<file path="src/rtl/ps2_kbd_pkg.sv">
// Shared constants, types and lookup tables for the PS/2 Set-2 keyboard event decoder.
// Key indices reuse the Set-2 make code for plain keys; extended keys, F7 and Pause are
// folded into code points that no plain key uses, so one 7-bit index space covers everything.
package ps2_kbd_pkg;

  localparam logic [7:0] PS2_EXT   = 8'hE0;
  localparam logic [7:0] PS2_BRK   = 8'hF0;
  localparam logic [7:0] PS2_PAUSE = 8'hE1;

  localparam logic [6:0] LCTRL_IDX = 7'h14;
  localparam logic [6:0] LSHFT_IDX = 7'h12;
  localparam logic [6:0] LALT_IDX  = 7'h11;
  localparam logic [6:0] LWIN_IDX  = 7'h1F;
  localparam logic [6:0] RCTRL_IDX = 7'h18;
  localparam logic [6:0] RSHFT_IDX = 7'h59;
  localparam logic [6:0] RALT_IDX  = 7'h13;
  localparam logic [6:0] RWIN_IDX  = 7'h27;
  localparam logic [6:0] CAPS_IDX  = 7'h58;
  localparam logic [6:0] PAUSE_IDX = 7'h7F;
  localparam logic [6:0] F7_IDX    = 7'h02;

  typedef enum logic [2:0] {
    ST_IDLE,
    ST_BRK,
    ST_EXT,
    ST_EXT_BRK,
    ST_PAUSE
  } kbd_state_e;

  typedef struct packed {
    logic [7:0] ascii;
    logic [7:0] mods;
    logic       is_break;
    logic [6:0] key_idx;
  } evt_t;

  typedef struct packed {
    logic       hit;
    logic [6:0] idx;
  } key_map_t;

  // Bytes the keyboard sends as command responses rather than scancodes.
  function automatic logic is_ctrl_resp(input logic [7:0] b);
    return (b == 8'hAA) || (b == 8'hFA) || (b == 8'hEE) ||
           (b == 8'hFE) || (b == 8'h00) || (b == 8'hFF);
  endfunction

  // {extended, code} -> key index; hit=0 for codes with no key behind them.
  function automatic key_map_t keymap(input logic ext, input logic [7:0] code);
    key_map_t km;
    km.hit = 1'b0;
    km.idx = 7'h00;
    if (!ext) begin
      case (code)
        8'h01, 8'h03, 8'h04, 8'h05, 8'h06, 8'h07, 8'h09, 8'h0A, 8'h0B, 8'h0C, 8'h0D, 8'h0E,
        8'h11, 8'h12, 8'h14, 8'h15, 8'h16, 8'h1A, 8'h1B, 8'h1C, 8'h1D, 8'h1E,
        8'h21, 8'h22, 8'h23, 8'h24, 8'h25, 8'h26, 8'h29, 8'h2A, 8'h2B, 8'h2C, 8'h2D, 8'h2E,
        8'h31, 8'h32, 8'h33, 8'h34, 8'h35, 8'h36, 8'h3A, 8'h3B, 8'h3C, 8'h3D, 8'h3E,
        8'h41, 8'h42, 8'h43, 8'h44, 8'h45, 8'h46, 8'h49, 8'h4A, 8'h4B, 8'h4C, 8'h4D, 8'h4E,
        8'h52, 8'h54, 8'h55, 8'h58, 8'h59, 8'h5A, 8'h5B, 8'h5D, 8'h66, 8'h69, 8'h6B, 8'h6C,
        8'h70, 8'h71, 8'h72, 8'h73, 8'h74, 8'h75, 8'h76, 8'h77, 8'h78, 8'h79, 8'h7A, 8'h7B,
        8'h7C, 8'h7D, 8'h7E: begin
          km.hit = 1'b1;
          km.idx = code[6:0];
        end
        8'h83: begin
          km.hit = 1'b1;
          km.idx = F7_IDX;
        end
        default: km.hit = 1'b0;
      endcase
    end else begin
      km.hit = 1'b1;
      case (code)
        8'h11:   km.idx = RALT_IDX;
        8'h14:   km.idx = RCTRL_IDX;
        8'h1F:   km.idx = LWIN_IDX;
        8'h27:   km.idx = RWIN_IDX;
        8'h2F:   km.idx = 7'h2F;  // menu
        8'h4A:   km.idx = 7'h38;  // keypad /
        8'h5A:   km.idx = 7'h39;  // keypad enter
        8'h69:   km.idx = 7'h60;  // end
        8'h6B:   km.idx = 7'h61;  // left
        8'h6C:   km.idx = 7'h62;  // home
        8'h70:   km.idx = 7'h63;  // insert
        8'h71:   km.idx = 7'h64;  // delete
        8'h72:   km.idx = 7'h65;  // down
        8'h74:   km.idx = 7'h67;  // right
        8'h75:   km.idx = 7'h68;  // up
        8'h7A:   km.idx = 7'h6A;  // page down
        8'h7D:   km.idx = 7'h6D;  // page up
        8'h7C:   km.idx = 7'h6E;  // print screen (the E0 12 fake-shift prefix stays unmapped)
        default: km.hit = 1'b0;
      endcase
    end
    return km;
  endfunction

  // Printable character for a key index; letters honour shift^caps, everything else shift only.
  function automatic logic [7:0] ascii_lookup(input logic [6:0] idx, input logic shift,
                                              input logic caps);
    logic [7:0] lo;
    logic [7:0] hi;
    logic       letter;
    lo     = 8'hFF;
    hi     = 8'hFF;
    letter = 1'b0;
    case (idx)
      7'h1C: begin lo = "a"; letter = 1'b1; end
      7'h32: begin lo = "b"; letter = 1'b1; end
      7'h21: begin lo = "c"; letter = 1'b1; end
      7'h23: begin lo = "d"; letter = 1'b1; end
      7'h24: begin lo = "e"; letter = 1'b1; end
      7'h2B: begin lo = "f"; letter = 1'b1; end
      7'h34: begin lo = "g"; letter = 1'b1; end
      7'h33: begin lo = "h"; letter = 1'b1; end
      7'h43: begin lo = "i"; letter = 1'b1; end
      7'h3B: begin lo = "j"; letter = 1'b1; end
      7'h42: begin lo = "k"; letter = 1'b1; end
      7'h4B: begin lo = "l"; letter = 1'b1; end
      7'h3A: begin lo = "m"; letter = 1'b1; end
      7'h31: begin lo = "n"; letter = 1'b1; end
      7'h44: begin lo = "o"; letter = 1'b1; end
      7'h4D: begin lo = "p"; letter = 1'b1; end
      7'h15: begin lo = "q"; letter = 1'b1; end
      7'h2D: begin lo = "r"; letter = 1'b1; end
      7'h1B: begin lo = "s"; letter = 1'b1; end
      7'h2C: begin lo = "t"; letter = 1'b1; end
      7'h3C: begin lo = "u"; letter = 1'b1; end
      7'h2A: begin lo = "v"; letter = 1'b1; end
      7'h1D: begin lo = "w"; letter = 1'b1; end
      7'h22: begin lo = "x"; letter = 1'b1; end
      7'h35: begin lo = "y"; letter = 1'b1; end
      7'h1A: begin lo = "z"; letter = 1'b1; end
      7'h16: begin lo = 8'h31; hi = 8'h21; end
      7'h1E: begin lo = 8'h32; hi = 8'h40; end
      7'h26: begin lo = 8'h33; hi = 8'h23; end
      7'h25: begin lo = 8'h34; hi = 8'h24; end
      7'h2E: begin lo = 8'h35; hi = 8'h25; end
      7'h36: begin lo = 8'h36; hi = 8'h5E; end
      7'h3D: begin lo = 8'h37; hi = 8'h26; end
      7'h3E: begin lo = 8'h38; hi = 8'h2A; end
      7'h46: begin lo = 8'h39; hi = 8'h28; end
      7'h45: begin lo = 8'h30; hi = 8'h29; end
      7'h0E: begin lo = 8'h60; hi = 8'h7E; end
      7'h4E: begin lo = 8'h2D; hi = 8'h5F; end
      7'h55: begin lo = 8'h3D; hi = 8'h2B; end
      7'h54: begin lo = 8'h5B; hi = 8'h7B; end
      7'h5B: begin lo = 8'h5D; hi = 8'h7D; end
      7'h5D: begin lo = 8'h5C; hi = 8'h7C; end
      7'h4C: begin lo = 8'h3B; hi = 8'h3A; end
      7'h52: begin lo = 8'h27; hi = 8'h22; end
      7'h41: begin lo = 8'h2C; hi = 8'h3C; end
      7'h49: begin lo = 8'h2E; hi = 8'h3E; end
      7'h4A: begin lo = 8'h2F; hi = 8'h3F; end
      7'h5A: begin lo = 8'h0D; hi = 8'h0D; end
      7'h66: begin lo = 8'h08; hi = 8'h08; end
      7'h0D: begin lo = 8'h09; hi = 8'h09; end
      7'h29: begin lo = 8'h20; hi = 8'h20; end
      default: begin lo = 8'hFF; hi = 8'hFF; end
    endcase
    if (letter) return (shift ^ caps) ? (lo & 8'hDF) : lo;
    return shift ? hi : lo;
  endfunction

endpackage

</file>
<file path="src/rtl/kbd_event_fifo.sv">
// Purpose: first-word-fall-through FIFO with occupancy count, full and empty flags.
// Latency: a push is visible at the head the cycle after the writing edge.
// Backpressure: push is accepted when not full or when a pop happens in the same cycle.
module kbd_event_fifo #(
  parameter int WIDTH = 24,
  parameter int DEPTH = 16
) (
  input  logic                     wr_clk,
  input  logic                     rst_n,
  input  logic                     push_vld,
  input  logic [WIDTH-1:0]         push_dat,
  input  logic                     pop_rdy,
  output logic [WIDTH-1:0]         head_dat,
  output logic [$clog2(DEPTH):0]   count,
  output logic                     full,
  output logic                     empty
);

  localparam int AW = $clog2(DEPTH);
  localparam logic [AW-1:0] PTR_ONE  = AW'(1);
  localparam logic [AW:0]   CNT_ONE  = (AW+1)'(1);
  localparam logic [AW:0]   CNT_FULL = (AW+1)'(DEPTH);

  logic [WIDTH-1:0] mem [DEPTH];
  logic [AW-1:0]    wr_ptr;
  logic [AW-1:0]    rd_ptr;
  logic             push_fire;
  logic             pop_fire;

  assign empty     = (count == '0);
  assign full      = (count == CNT_FULL);
  assign pop_fire  = pop_rdy && !empty;
  assign push_fire = push_vld && (!full || pop_fire);
  // Gated so the head reads as zero whenever nothing is queued, including after reset.
  assign head_dat  = empty ? '0 : mem[rd_ptr];

  // Storage array; contents are don't-care until written, so no reset.
  always_ff @(posedge wr_clk) begin
    if (push_fire) mem[wr_ptr] <= push_dat;
  end

  // Pointers wrap naturally at the power-of-two depth; count tracks occupancy.
  always_ff @(posedge wr_clk or negedge rst_n) begin
    if (!rst_n) begin
      wr_ptr <= '0;
      rd_ptr <= '0;
      count  <= '0;
    end else begin
      if (push_fire) wr_ptr <= wr_ptr + PTR_ONE;
      if (pop_fire)  rd_ptr <= rd_ptr + PTR_ONE;
      case ({push_fire, pop_fire})
        2'b10:   count <= count + CNT_ONE;
        2'b01:   count <= count - CNT_ONE;
        default: count <= count;
      endcase
    end
  end

endmodule

</file>
<file path="src/rtl/ps2_kbd_event_decoder.sv">
// Purpose: turns PS/2 Set-2 scancode bytes into queued key events plus held-key bitmap and caps lock.
// Latency: event pushed on the edge sampling its final byte; head valid the following cycle.
// Backpressure: evt_ready pops the FWFT head; pushes into a full FIFO are dropped and set overflow.
// Build option TYPEMATIC_FILTER_EN: suppress events for makes of keys already held.
module ps2_kbd_event_decoder
  import ps2_kbd_pkg::*;
#(
  parameter int DEPTH     = 16,
  parameter int NUM_KEYS  = 128,
  parameter int PAUSE_LEN = 7
) (
  input  logic                   CLOCK_50,
  input  logic                   reset_n,
  input  logic [7:0]             rx_data,
  input  logic                   rx_valid,
  input  logic                   evt_ready,
  output logic                   evt_valid,
  output logic [23:0]            evt_data,
  output logic [NUM_KEYS-1:0]    key_state,
  output logic                   caps_lock,
  output logic [$clog2(DEPTH):0] fifo_count,
  output logic                   overflow
);

  localparam int PCW = $clog2(PAUSE_LEN + 1);
  localparam logic [PCW-1:0] PCNT_ONE  = PCW'(1);
  localparam logic [PCW-1:0] PCNT_LAST = PCW'(PAUSE_LEN - 1);

  kbd_state_e     state;
  kbd_state_e     state_nxt;
  logic [PCW-1:0] pcnt;
  logic [PCW-1:0] pcnt_nxt;
  logic           dec_vld;
  logic           dec_ext;
  logic           dec_brk;
  logic           pause_evt;
  key_map_t       km;
  logic           key_hit;
  logic           key_held;
  logic [7:0]     mods;
  evt_t           evt;
  logic           evt_push;
  logic           fifo_full;
  logic           fifo_empty;

  // Prefix tracking: which state we are in decides how the next plain byte is read.
  always_comb begin
    state_nxt = state;
    pcnt_nxt  = pcnt;
    dec_vld   = 1'b0;
    dec_ext   = 1'b0;
    dec_brk   = 1'b0;
    pause_evt = 1'b0;
    if (rx_valid) begin
      case (state)
        ST_IDLE: begin
          if (rx_data == PS2_BRK)        state_nxt = ST_BRK;
          else if (rx_data == PS2_EXT)   state_nxt = ST_EXT;
          else if (rx_data == PS2_PAUSE) begin
            state_nxt = ST_PAUSE;
            pcnt_nxt  = '0;
          end
          else if (!is_ctrl_resp(rx_data)) dec_vld = 1'b1;
        end
        ST_EXT: begin
          if (rx_data == PS2_BRK)      state_nxt = ST_EXT_BRK;
          else if (rx_data == PS2_EXT) state_nxt = ST_EXT;
          else begin
            dec_vld   = 1'b1;
            dec_ext   = 1'b1;
            state_nxt = ST_IDLE;
          end
        end
        ST_BRK, ST_EXT_BRK: begin
          // A fresh prefix mid-break means the earlier sequence was cut short; start over.
          if (rx_data == PS2_EXT)      state_nxt = ST_EXT;
          else if (rx_data == PS2_BRK) state_nxt = ST_BRK;
          else begin
            dec_vld   = 1'b1;
            dec_brk   = 1'b1;
            dec_ext   = (state == ST_EXT_BRK);
            state_nxt = ST_IDLE;
          end
        end
        ST_PAUSE: begin
          // Pause has no break code; swallow its tail blindly and report a single make.
          if (pcnt == PCNT_LAST) begin
            pause_evt = 1'b1;
            pcnt_nxt  = '0;
            state_nxt = ST_IDLE;
          end else begin
            pcnt_nxt = pcnt + PCNT_ONE;
          end
        end
        default: state_nxt = ST_IDLE;
      endcase
    end
  end

  // FSM and pause-counter registers.
  always_ff @(posedge CLOCK_50 or negedge reset_n) begin
    if (!reset_n) begin
      state <= ST_IDLE;
      pcnt  <= '0;
    end else begin
      state <= state_nxt;
      pcnt  <= pcnt_nxt;
    end
  end

  assign km       = keymap(dec_ext, rx_data);
  assign key_hit  = dec_vld && km.hit;
  assign key_held = key_state[km.idx];

  // Event assembly: modifiers and caps are sampled before this key's own effect lands.
  always_comb begin
    mods = {key_state[LCTRL_IDX], key_state[LSHFT_IDX], key_state[LALT_IDX], key_state[LWIN_IDX],
            key_state[RCTRL_IDX], key_state[RSHFT_IDX], key_state[RALT_IDX], key_state[RWIN_IDX]};
    evt          = '0;
    evt.key_idx  = pause_evt ? PAUSE_IDX : km.idx;
    evt.is_break = dec_brk;
    evt.mods     = mods;
    if (dec_brk || mods[7] || mods[5] || mods[4] || mods[3] || mods[1] || mods[0])
      evt.ascii = 8'hFF;
    else
      evt.ascii = ascii_lookup(evt.key_idx, mods[6] || mods[2], caps_lock);
  end

`ifdef TYPEMATIC_FILTER_EN
  assign evt_push = pause_evt || (key_hit && !(!dec_brk && key_held));
`else
  assign evt_push = pause_evt || key_hit;
`endif

  // Held-key bitmap and caps-lock toggle follow every decoded key, even if its event is dropped.
  always_ff @(posedge CLOCK_50 or negedge reset_n) begin
    if (!reset_n) begin
      key_state <= '0;
      caps_lock <= 1'b0;
    end else if (key_hit) begin
      key_state[km.idx] <= !dec_brk;
      if (!dec_brk && (km.idx == CAPS_IDX)) caps_lock <= !caps_lock;
    end
  end

  // Sticky drop flag: a push against a full FIFO with no simultaneous pop.
  always_ff @(posedge CLOCK_50 or negedge reset_n) begin
    if (!reset_n)                                  overflow <= 1'b0;
    else if (evt_push && fifo_full && !evt_ready)  overflow <= 1'b1;
  end

  kbd_event_fifo #(
    .WIDTH (24),
    .DEPTH (DEPTH)
  ) u_fifo (
    .wr_clk   (CLOCK_50),
    .rst_n    (reset_n),
    .push_vld (evt_push),
    .push_dat (evt),
    .pop_rdy  (evt_ready),
    .head_dat (evt_data),
    .count    (fifo_count),
    .full     (fifo_full),
    .empty    (fifo_empty)
  );

  assign evt_valid = !fifo_empty;

endmodule

</file>
<file path="config.mk">
export PLATFORM = asap7
export DESIGN_NAME = ps2_kbd_event_decoder
export DESIGN_NICKNAME = d
export VERILOG_FILES = /design/src/rtl/ps2_kbd_pkg.sv /design/src/rtl/kbd_event_fifo.sv /design/src/rtl/ps2_kbd_event_decoder.sv
export SDC_FILE = /design/constraint.sdc
export NUM_CORES = 1
export LEC_CHECK = 0
export BUFFER_PORTS_ARGS = -buffer_cell BUFx2_ASAP7_75t_R
export CORE_MARGIN = 1.5
export CORE_UTILIZATION = 27
export CORNER = BC
export DETAILED_ROUTE_END_ITERATION = 7
export GPL_ROUTABILITY_DRIVEN = 0
export SLEW_MARGIN = 20
export SYNTH_ARGS = -nofsm -noshare
export SYNTH_HDL_FRONTEND = slang
export SYNTH_HIERARCHICAL = 1
export SYNTH_MINIMUM_KEEP_SIZE = 0
export SYNTH_SLANG_ARGS = --single-unit
</file>
<file path="constraint.sdc">
# times in ps, capacitances in fF
create_clock -name CLOCK_50 -period 550 [get_ports CLOCK_50]
set_clock_uncertainty 15 [all_clocks]
set_input_delay 55 -clock CLOCK_50 [delete_from_list [all_inputs] [get_ports CLOCK_50]]
set_output_delay 55 -clock CLOCK_50 [all_outputs]
set_load 3 [all_outputs]
</file>
==> results.md, run 1 <==
* Status: completed
* Hold Buf Count CTS at 9
* Row cnt at 142
* GRT overflow at 0
* WP data required at 600 ps
* Worst hold stages at 5
* Final Cycle Share at 87.5%
* Die Span X at 41.6 um
* DR WL M3 at 4500 um
* Leak Pwr at 256 nW
* CTS tree: done
* Number of gates resized after CTS at 0
* Dpl cells at 3595
* Final setup viols at 0
* Top Metal Used: M5
* Max Cap Viol at 0
* CP Capture Type: flip-flop
* Placement-stage cell area at 412 um2
* Post-route design area at 425 um2
* Synthesized area at 402 um2
* Async set or reset register ratio after synthesis at 24.4%
* Final setup TNS at 0 ps
* Worst-Skew Late Latency at 83 ps
* Synth Area per Inst at 0.128 um2
* Largest area contributor in the netlist: DFFHQNx1
* Final Hold Fails at 0
* Pwr Density at 16000 nW/um2
* CP Launch Type: primary input
* Relative slew slack at 7.19%
* Vias in the first global route at 24404
* Commonest cells post-synth: NOR2x1 (509), AO21x1 (430), DFFHQNx1 (384)
* Fmax at 2080 MHz
* Post-synth top area share at 27.8%
* Worst Max-Slew Pin Slew at 297 ps
* Clock Pin Slew Worst Setup and Hold Paths at 17 ps
* Antenna Cells at 0
* Arrival time worst endpoint at 531 ps
* Die Area at 1730 um2
* Antenna-violating nets left at 0
* Reg2Reg Depth at 16
* Num Clock Sinks at 508
* Distinct cells, synth at 57
* Fillers at 6623
* Finished Layout Cells at 3657
* Die Ht at 41.6 um
* Avg WL per Cell at 2.61 um
* Hold_ws at 4.09 ps
* GRT Resource Usage Total at 6.46%
* HP Class: primary input to flip-flop
* Total CTS buffers at 28
* #FFs+latches synth at 508
* WL M4 at 914 um
* Root Buffer: BUFx8
* Top cells by area, synth: DFFHQNx1 (28%), DFFASRHQNx1 (12%), NOR2x1 (11%)
* Iter 0 DRT Violations at 632
* M2 wire length at 3960 um
* I/O pin cnt at 172
* Largest net degree at the start of global routing at 115
* Mapped Cells at 3140
* DR vias at 27551
* Crit path kind: primary input to flip-flop
* Setup ws final at 68.8 ps
* Ys flop type: DFFHQNx1
* Syn. warnings at 33
* Final nets at 3293
* Most common cell in the netlist: NOR2x1
* Final WL at 9530 um
* Fin. max-slew vios at 0
* Seq/Total Area, Yosys at 39.5%
* Count of input and output buffers at 146
* Drt drc at 0
* Initial Util at 27.2%
* Crit path time final at 481 ps
* Unrepaired setup endpoints after global routing: false
* H-tree lvl count at 1
* 1st-pass router iterations at 6
* Hpwl dp at 6360 um
* Worst vdd ir at 4.66 mV
* Multi-input gate area at 205 um2
* Core Util, Final at 28.7%
* First-pass GRT wire length at 14200 um
* Reg area at 159 um2
* Worst-path maximum fanout at 5
* Share of layout cells above drive strength 1 at 28.2%
* Vias per std cell at 7.53
* Power, Total at 6.81 mW
* Post-Place Setup Slack at 3.00 ps
* Max clock buf depth at 3
* Area grow syn2layout at 5.58%
* Post-CTS Setup Inserts at 0
* Core Area at 1480 um2
[worst max-delay path: stages]
cell and delay (ps):
BUFx2 10, BUFx2 16, BUFx2 16, INVx1 13
AND3x1 22, AO21x1 22, AO221x1 23, OR5x1 39
OR3x1 25, OA211x2 28, OR3x1 23, OR5x1 41
AO21x1 25, OR3x2 33, INVx1 18, FAx1 21
INVx1 17, FAx1 27, XNOR2x2 26, OR3x1 11
AND2x2 14
[cells in the final DEF, fill, tap and decap left out, drive strengths merged]
master	count
OR2	17
OAI21	64
XOR2	3
NAND3	11
AO221	7
OA21	174
AOI221	5
AO22	5
NOR3	8
OA222	1
AOI211	5
DFFHQN	384
NOR2	510
AND4	29
INV	231
AOI21	15
OR3	186
AO32	31
AND5	13
TIELO	25
OA211	79
AO21	555
OA22	2
XNOR2	8
NAND2	113
FA	2
AND2	172
AND3	30
OR4	23
TIEHI	124
AO211	2
OAI22	2
BUF	298
CKINVDC	2
AO31	3
OA31	1
OR5	10
DFFASRHQN	124
AOI22	27
[final cells by class]
class,instances,share of cell area (%)
Clock buffer,40,2.38
Tap cell,356,2.44
Tie cell,149,1.53
Timing Repair Buffer,258,5.17
Inverter,221,2.33
Multi-Input combinational cell,2113,48.3
Sequential cell,508,37.4
Clock inverter,12,0.408
[per-layer routing]
| layer | global-route usage, % | vias up |
|---|---|---|
| M7 | 0 | - |
| M6 | 0 | 0 |
| M5 | 0.695 | 0 |
| M4 | 2.00 | 142 |
| M3 | 12.9 | 1332 |
| M2 | 15.8 | 15432 |
| M1 | - | 10645 |
[power breakdown]
| part | internal [mW] | switching [mW] | leakage [nW] | total, mW |
|---|---|---|---|---|
| Combinational | 1.58 | 1.44 | 179 | 3.03 |
| Sequential | 2.30 | 0.418 | 66.6 | 2.72 |
| Clock | 0.535 | 0.533 | 11.1 | 1.07 |
| Total | 4.42 | 2.39 | 256 | 6.81 |
[kinds of logic (layout without fill, tap and decap cells)]
group,count (synthesis),count (layout),share of synthesized area [%]
buffers and inverters,516,531,9.44
adder cells (fa/ha/maj),2,2,0.101
other,3,149,0.0326
XOR/XNOR,11,11,0.442
AND/OR/NAND/NOR,1122,1122,25.6
flip-flops,508,508,39.5
AO/OA/AOI/OAI,978,978,24.8
[state kept, by name (all words and copies together) (netlist names)]
register,count
pcnt,3
u_fifo/count,5
state,3
u_fifo/rd_ptr,4
overflow,1
u_fifo/mem,384
u_fifo/wr_ptr,4
key_state,103
caps_lock,1
[path summary, 6_finish.rpt]
| check | slack (ps) | end | start |
|---|---|---|---|
| max in group asynchronous | 419 | key_state[45]$_DFFE_PN0P_ | reset_n |
| hold reg to reg | 32 | overflow$_DFFE_PN0P_ | overflow$_DFFE_PN0P_ |
| setup reg to reg | 70 | u_fifo/mem[12][21]$_DFFE_PP_ | state[2]$_DFFE_PN0P_ |
| hold / removal | 4 | overflow$_DFFE_PN0P_ | evt_ready |
| min in group asynchronous | 9 | key_state[82]$_DFFE_PN0P_ | reset_n |
| setup / recovery | 69 | u_fifo/count[3]$_DFFE_PN0P_ | rx_data[4] |
No activity file was read; power rests on OpenSTA's default activity.
==> run 2, diff against run 1 <==
==> constraint.sdc (replaced) <==
# times in ps, capacitances in fF
create_clock -name CLOCK_50 -period 480 [get_ports CLOCK_50]
set_clock_uncertainty 15 [all_clocks]
set_input_delay 48 -clock CLOCK_50 [delete_from_list [all_inputs] [get_ports CLOCK_50]]
set_output_delay 48 -clock CLOCK_50 [all_outputs]
set_load 3 [all_outputs]
==> run 2 against run 1 <==
Net effect:
- the run now ends with setup timing unresolved
- sequential power rose by 15%
- count of clock-buffer cells in the layout is 2 higher
- power grew 16%
- wire length grew 3.4%
- non-clock buffer count grew 157
- register-to-register slack lost 47 ps
- die area stayed put
- largest power group unchanged
- largest cell class unchanged
- final cell count is 4.3% higher
==> results.md, run 2 (synthesis results as in run 1) <==
* GRT overflow at 0 (unchanged)
* Final WL at 9850 um (+3.4%)
* Final nets at 3450 (+4.8%)
* Most common cell after layout, fill and taps aside: NOR2x1
* Max reg flops at 384 (unchanged)
* Worst vdd ir at 4.94 mV (+6.0%)
* Arrival time worst endpoint at 419 ps (-112 ps)
* Row cnt at 142 (unchanged)
* Dpl cells at 3751 (+4.3%)
* Top cell family by delay on the critical path: simple AND/OR/NAND/NOR gates
* HP Class: primary input to async pin
* Die Ht at 41.6 um (unchanged)
* 1st-pass router iterations at 4 (-2)
* Final setup viols at 7 (+7)
* Final Cycle Share at 100%
* Drt drc at 0 (unchanged)
* RR Startpoint: state[2]$_DFFE_PN0P_
* Avg WL per Cell at 2.58 um (-0.84%)
* Worst-path maximum fanout at 52 (+47)
* Failing checks: setup timing
* Clock Pin Slew Worst Setup and Hold Paths at 15 ps (-2 ps)
* Largest net degree at the start of global routing at 100 (-13%)
* Pwr Density at 18000 nW/um2 (+12%)
* Total CTS buffers at 28 (unchanged)
* Count of input and output buffers at 146 (unchanged)
* Post-CTS Setup Inserts at 0 (unchanged)
* Antenna-violating nets left at 0 (unchanged)
* Die Area at 1730 um2 (unchanged)
* CP Capture Type: primary output
* Vias in the first global route at 24810 (+1.7%)
* Crit path kind: flip-flop to primary output
* Relative slew slack at 31.3% (+24 points)
* Root Buffer: BUFx8
* Critical Path Start: u_fifo/rd_ptr[1]$_DFFE_PN0P_
* Worst Max-Slew Pin Slew at 220 ps (-77.1 ps)
* Antenna Cells at 0 (unchanged)
* Buf/Inv on CP at 2 (-4)
* CP Launch Type: flip-flop
* Die Span X at 41.6 um (unchanged)
* Iter 0 DRT Violations at 639 (+1.1%)
* Unrepaired setup endpoints after global routing: false
* Final Hold Fails at 0 (unchanged)
* Worst-Skew Late Latency at 82 ps (about the same)
* Crit path time final at 482 ps
* Fmax at 2080 MHz
* Finished Layout Cells at 3813 (+4.3%)
* Worst-path cell chain: BUFx3 -> AND2x2 -> AOI22x1 -> OA21x2 -> AO32x1 -> BUFx2
* Initial Util at 27.2% (unchanged)
* Status: complete, but fails checks
* Vias per std cell at 7.44 (-1.2%)
* Delay of the slowest critical-path stage at 81 ps (+40 ps)
* Leak Pwr at 276 nW (+7.9%)
* Share of layout cells above drive strength 1 at 31.5% (+3.3 points)
* I/O pin cnt at 172 (unchanged)
* DR vias at 28379 (+3.0%)
* Hold Buf Count CTS at 11 (+2)
* GRT Resource Usage Total at 6.64% (+0.18 points)
* Fin. max-slew vios at 0 (unchanged)
* Hold_ws at 5.97 ps (+1.88 ps)
* Setup ws final at -1.77 ps (-70.6 ps)
* WP data required at 417 ps (-183 ps)
* Post-Place Setup Slack at -21.8 ps (-24.8 ps)
* Core Area at 1480 um2 (unchanged)
* Most flops, register: u_fifo/mem
* Most frequent cells in the layout: NOR2x1 (509), AO21x1 (429), DFFHQNx1 (384), INVx1 (210), BUFx3 (199)
* CTS tree: done
* H-tree lvl count at 1 (unchanged)
* Number of gates resized after CTS at 0 (unchanged)
* Area grow syn2layout at 9.71%
* Hpwl dp at 6800 um (+7.0%)
* Num Clock Sinks at 508 (unchanged)
* First-pass GRT wire length at 14600 um (+2.4%)
* Slowest-stage cell, CP: AND2x2
* Max clock buf depth at 3 (unchanged)
* Max Cap Viol at 0 (unchanged)
* Top flop regs: u_fifo/mem: 384 flops, key_state: 103 flops, u_fifo/count: 5 flops
[run 2: changes by cell type in the layout (fill, tap and decap cells not counted), sizes merged]
cell / change
BUF: +159
CKINVDC: +1
INV: -4
[run 2: per-stage QoR]
stage                     TNS [ps]  power, mW  cell area [um2]  utilization (%)
after floorplan              -54.9       6.15              409                -
after global placement       -1664       6.72              428             28.9
after detailed placement     -2291       6.72              428             28.9
after CTS                        0       7.97              441             29.9
after global routing             0       8.20              441             29.9
final                        -7.33       7.93              441             29.9
[run 2: area by class of cell]
class                           count  area, um2
Clock buffer                       42       11.0
Clock inverter                      9       1.63
Tap cell                          356       10.4
Fill cell                        6627       1040
Sequential cell                   508        159
Multi-Input combinational cell   2113        205
Inverter                          221       9.99
Timing Repair Buffer              415       37.5
Tie cell                          149       6.52
[run 2: routing by layer]
layer	track usage (%)	vias to the layer above	routed length (um)
M3	13.5	1407	4730
M5	0.626	0	131
M2	16.0	15873	4040
M1	-	10959	-
M6	0	0	0
M4	2.03	140	951
M7	0	-	0
[run 2: worst reg2reg max path: stages, from the launching register on]
cell	delay [ps]
DFFASRHQNx1	52
AND2x2	22
OA211x2	23
OAI21x1	12
OR4x2	35
NAND2x1	13
AO21x2	18
AND2x2	19
INVx3	11
OR4x1	38
AO21x1	23
AND2x2	17
AND4x1	29
AND2x4	27
OA21x2	17
OR5x1	36
BUFx6f	19
AO21x2	23
[run 2: final timing paths]
check / slack, ps / cells past startpoint / to
min reg2reg: 32 / 2 / overflow$_DFFE_PN0P_
max in group asynchronous: 364 / 5 / key_state[52]$_DFFE_PN0P_
min: 6 / 5 / key_state[77]$_DFFE_PN0P_
max: -2 / 6 / evt_data[11]
min in group CLOCK_50: 8 / 5 / pcnt[1]$_DFFE_PN0P_
max reg2reg: 23 / 17 / u_fifo/mem[8][19]$_DFFE_PP_
[run 2: report_power, final]
group | switching (mW) | internal (mW)
logic | 1.68 | 1.86
registers | 0.481 | 2.64
clock network | 0.601 | 0.664
total | 2.76 | 5.17
==> run 3, diff against run 2 <==
--- a/config.mk
+++ b/config.mk
@@ -5,6 +5,7 @@
 export SDC_FILE = /design/constraint.sdc
 export NUM_CORES = 1
 export LEC_CHECK = 0
+export ABC_AREA = 1
 export BUFFER_PORTS_ARGS = -buffer_cell BUFx2_ASAP7_75t_R
 export CORE_MARGIN = 1.5
 export CORE_UTILIZATION = 27
==> run 3 against run 2 <==
Net effect:
- the flow finishes with violations (hold timing)
- synthesized cell count increased by 17%
- area after synthesis increased by 12%
- flip-flop and latch count unchanged
- fmax increased by 5.9%
- core utilization increased by 0.24 points
- die area increased by 11%
- critical path depth increased by 14
- combinational power increased by 11%
- critical endpoint is now u_fifo/mem[10][22]$_DFFE_PP_
- largest power group unchanged
==> results.md, run 3 <==
* Post-synthesis xor/xnor area fraction at 0.357% (-0.085 points)
* Worst-Skew Late Latency at 82 ps (about the same)
* Num Clock Sinks at 508 (unchanged)
* Fmax at 2200 MHz (+5.9%)
* WP data required at 526 ps (+109 ps)
* Adder-cell share of the synthesized area at 0.0908% (-0.011 points)
* Reg2Reg Depth at 20 (+3)
* Commonest cells post-synth: NAND2x1 (738), INVx1 (594), OAI21x1 (549)
* I/O pin cnt at 172 (unchanged)
* Async set or reset register ratio after synthesis at 24.4% (unchanged)
* Compound-Gate Fraction of Synth Area at 25.7% (+0.88 points)
* H-tree lvl count at 1 (unchanged)
* Worst-path maximum fanout at 15 (-71%)
* M2 wire length at 4370 um (+8.2%)
* Final setup viols at 0 (-7)
* CP Launch Type: flip-flop
* Post-synth top area share at 24.9% (-2.9 points)
* Iter 0 DRT Violations at 537 (-16%)
* Worst vdd ir at 9.61 mV (+95%)
* Unrepaired setup endpoints after global routing: false
* DR WL M3 at 5090 um (+7.5%)
* #FFs+latches synth at 508 (unchanged)
* Antenna-violating nets left at 0 (unchanged)
* Root Buffer: BUFx8
* GRT overflow at 0 (unchanged)
* Placement-stage cell area at 484 um2 (+13%)
* Initial Util at 27.2% (about the same)
* Post-route design area at 497 um2 (+13%)
* DR vias at 30266 (+6.6%)
* Antenna Cells at 0 (unchanged)
* Total CTS buffers at 27 (-3.6%)
* Syn. warnings at 33 (unchanged)
* Crit path time final at 455 ps (-26.9 ps)
* Arrival time worst endpoint at 501 ps (+82 ps)
* R2R Setup Slk at 25 ps (+2 ps)
* Relative slew slack at 20.2% (-11 points)
* Fin. max-slew vios at 0 (unchanged)
* Status: complete, but fails checks
* Die Ht at 43.8 um (+5.3%)
* Vias per std cell at 6.74 (-9.4%)
* First-pass GRT wire length at 15500 um (+6.5%)
* Most common cell after layout, fill and taps aside: NAND2x1
* Largest family of logic cells by synthesized area: simple AND/OR/NAND/NOR gates
* Leak Pwr at 322 nW (+17%)
* Vias in the first global route at 27132 (+9.4%)
* Final Cycle Share at 94.8% (-5.6 points)
* GRT Resource Usage Total at 6.33% (-0.31 points)
* Final Hold Fails at 1 (+1)
* Pwr Density at 15700 nW/um2 (-13%)
* Die Span X at 43.8 um (+5.3%)
* Synthesized area at 449 um2 (+12%)
* Synth Area per Inst at 0.122 um2 (-4.4%)
* Hpwl dp at 7420 um (+9.1%)
* CP Capture Type: flip-flop
* Hold_ws at -1.69 ps (-7.66 ps)
* Mapped Cells at 3671 (+17%)
* Most flops, register: u_fifo/mem
* Max reg flops at 384 (unchanged)
* Largest net degree at the start of global routing at 115 (+15%)
* 1st-pass router iterations at 4 (unchanged)
* Top flop regs: u_fifo/mem: 384 flops, key_state: 103 flops, u_fifo/count: 5 flops
* Most common cell in the netlist: NAND2x1
* Top cells by area, synth: DFFHQNx1 (25%), NAND2x1 (14%), OAI21x1 (14%)
* Area grow syn2layout at 10.6%
* Drt drc at 0 (unchanged)
* WL M4 at 685 um (-28%)
* Seq/Total Area, Yosys at 35.4% (-4.1 points)
* Share of layout cells above drive strength 1 at 20.5% (-11 points)
* HP Class: primary input to async pin
* Core Area at 1650 um2 (+12%)
* Largest area contributor in the netlist: DFFHQNx1
* CTS tree: done
* Max Cap Viol at 0 (unchanged)
* Most frequent cells in the layout: NAND2x1 (728), INVx1 (583), OAI21x1 (549), DFFHQNx1 (384), NOR2x1 (264)
* Max clock buf depth at 3 (unchanged)
* Simple-Gate Fraction of Synth Area at 25.9% (+0.23 points)
* Avg WL per Cell at 2.29 um (-11%)
* Clock Pin Slew Worst Setup and Hold Paths at 18 ps (+3 ps)
* Count of input and output buffers at 146 (unchanged)
* Crit path kind: flip-flop to flip-flop
* Core Util, Final at 30.1% (+0.24 points)
* Die Area at 1920 um2 (+11%)
* Final setup TNS at 0 ps (+7.33 ps)
* Row cnt at 150 (+5.6%)
* Final WL at 10300 um (+4.4%)
* Final nets at 4106 (+19%)
* Distinct cells, synth at 43 (-25%)
* Post-CTS Setup Inserts at 0 (unchanged)
* Ys flop type: DFFHQNx1
* Worst Max-Slew Pin Slew at 255 ps (+35.5 ps)
* Failing checks: hold timing
[run 3: cell count changes after synthesis, sizes merged, moves of 130 or more]
| cell | previous run | this run |
|---|---|---|
| AOI21 | 15 | 157 |
| INV | 221 | 609 |
| OAI21 | 64 | 549 |
| AO21 | 555 | 213 |
| NOR2 | 510 | 292 |
| OR3 | 186 | 1 |
| NAND2 | 113 | 761 |
| AND2 | 172 | 42 |
[run 3: through the flow]
| step | instances | hold slack (ps) | total power, mW | worst slack [ps] |
|---|---|---|---|---|
| 2_1_floorplan | 3817 | 16.1 | 6.02 | -14.8 |
| 3_3_place_gp | 4427 | 30.3 | 6.60 | -22.4 |
| 3_5_place_dp | 4427 | 30.4 | 6.62 | -20.2 |
| 4_1_cts | 4488 | 1.21 | 7.83 | 33.0 |
| 5_1_grt | 4489 | 3.40 | 8.08 | 5.87 |
| 6_report | 4489 | -1.69 | 7.78 | 25.1 |
[run 3: logic make-up after synthesis]
kind of cell | after synthesis
flops | 508
buf+inv | 865
simple gates | 1225
other cells | 3
fa+ha+maj | 2
compound gates | 1058
xor+xnor | 10
[run 3: metal layers]
| layer | vias up | global-route usage (%) | part of all wire [%] |
|---|---|---|---|
| M3 | 1116 | 13.2 | 49 |
| M7 | - | 0 | 0 |
| M6 | 0 | 0 | 0 |
| M4 | 141 | 1.22 | 6.7 |
| M1 | 12050 | - | - |
| M5 | 0 | 0.586 | 1.4 |
| M2 | 16959 | 15.6 | 42 |
[run 3: final cells by class]
cell class	instances	area [um2]
multi-input combinational	2295	235
tap	376	11.0
fill	7524	1150
inverter	609	27.3
clock inverter	8	1.31
sequential	508	159
tie	149	6.52
timing repair buffer	502	46.7
clock buffer	42	10.5
[run 3: final timing paths]
kind                                              from                           end
setup / recovery                  state[2]$_DFFE_PN0P_  u_fifo/mem[10][22]$_DFFE_PP_
hold / removal                                 reset_n     key_state[97]$_DFFE_PN0P_
setup reg to reg                  state[2]$_DFFE_PN0P_  u_fifo/mem[10][22]$_DFFE_PP_
hold reg to reg            u_fifo/mem[7][16]$_DFFE_PP_   u_fifo/mem[7][16]$_DFFE_PP_
max in group asynchronous                      reset_n     key_state[24]$_DFFE_PN0P_
min in group CLOCK_50                       rx_data[4]          state[0]$_DFFE_PN0P_
[run 3: critical path, cell delays in order, from the launching register on]
cell	delay [ps]
DFFASRHQNx1	48
INVx1	17
AND3x1	26
AND3x1	37
INVx1	46
NAND2x2	31
NOR2x2	26
BUFx3	22
NAND2x1	15
NAND2x2	10
NOR2x2	13
INVx1	9
NOR2x1	9
NAND2x1	8
NOR2x1	12
BUFx3	15
NOR2x1	8
OAI21x1	11
INVx1	9
BUFx6f	18
OAI21x1	15
[run 3: repair_timing]
action,4_1_cts,5_1_grt
hold buffers,11,0
endpoints found under the hold margin,83,0
gates resized for setup,0,0
[run 3: where the power goes]
group	total, mW	switching (mW)	internal, mW
sequential	2.63	0.192	2.43
clock	1.24	0.606	0.630
combinational	3.92	2.46	1.46
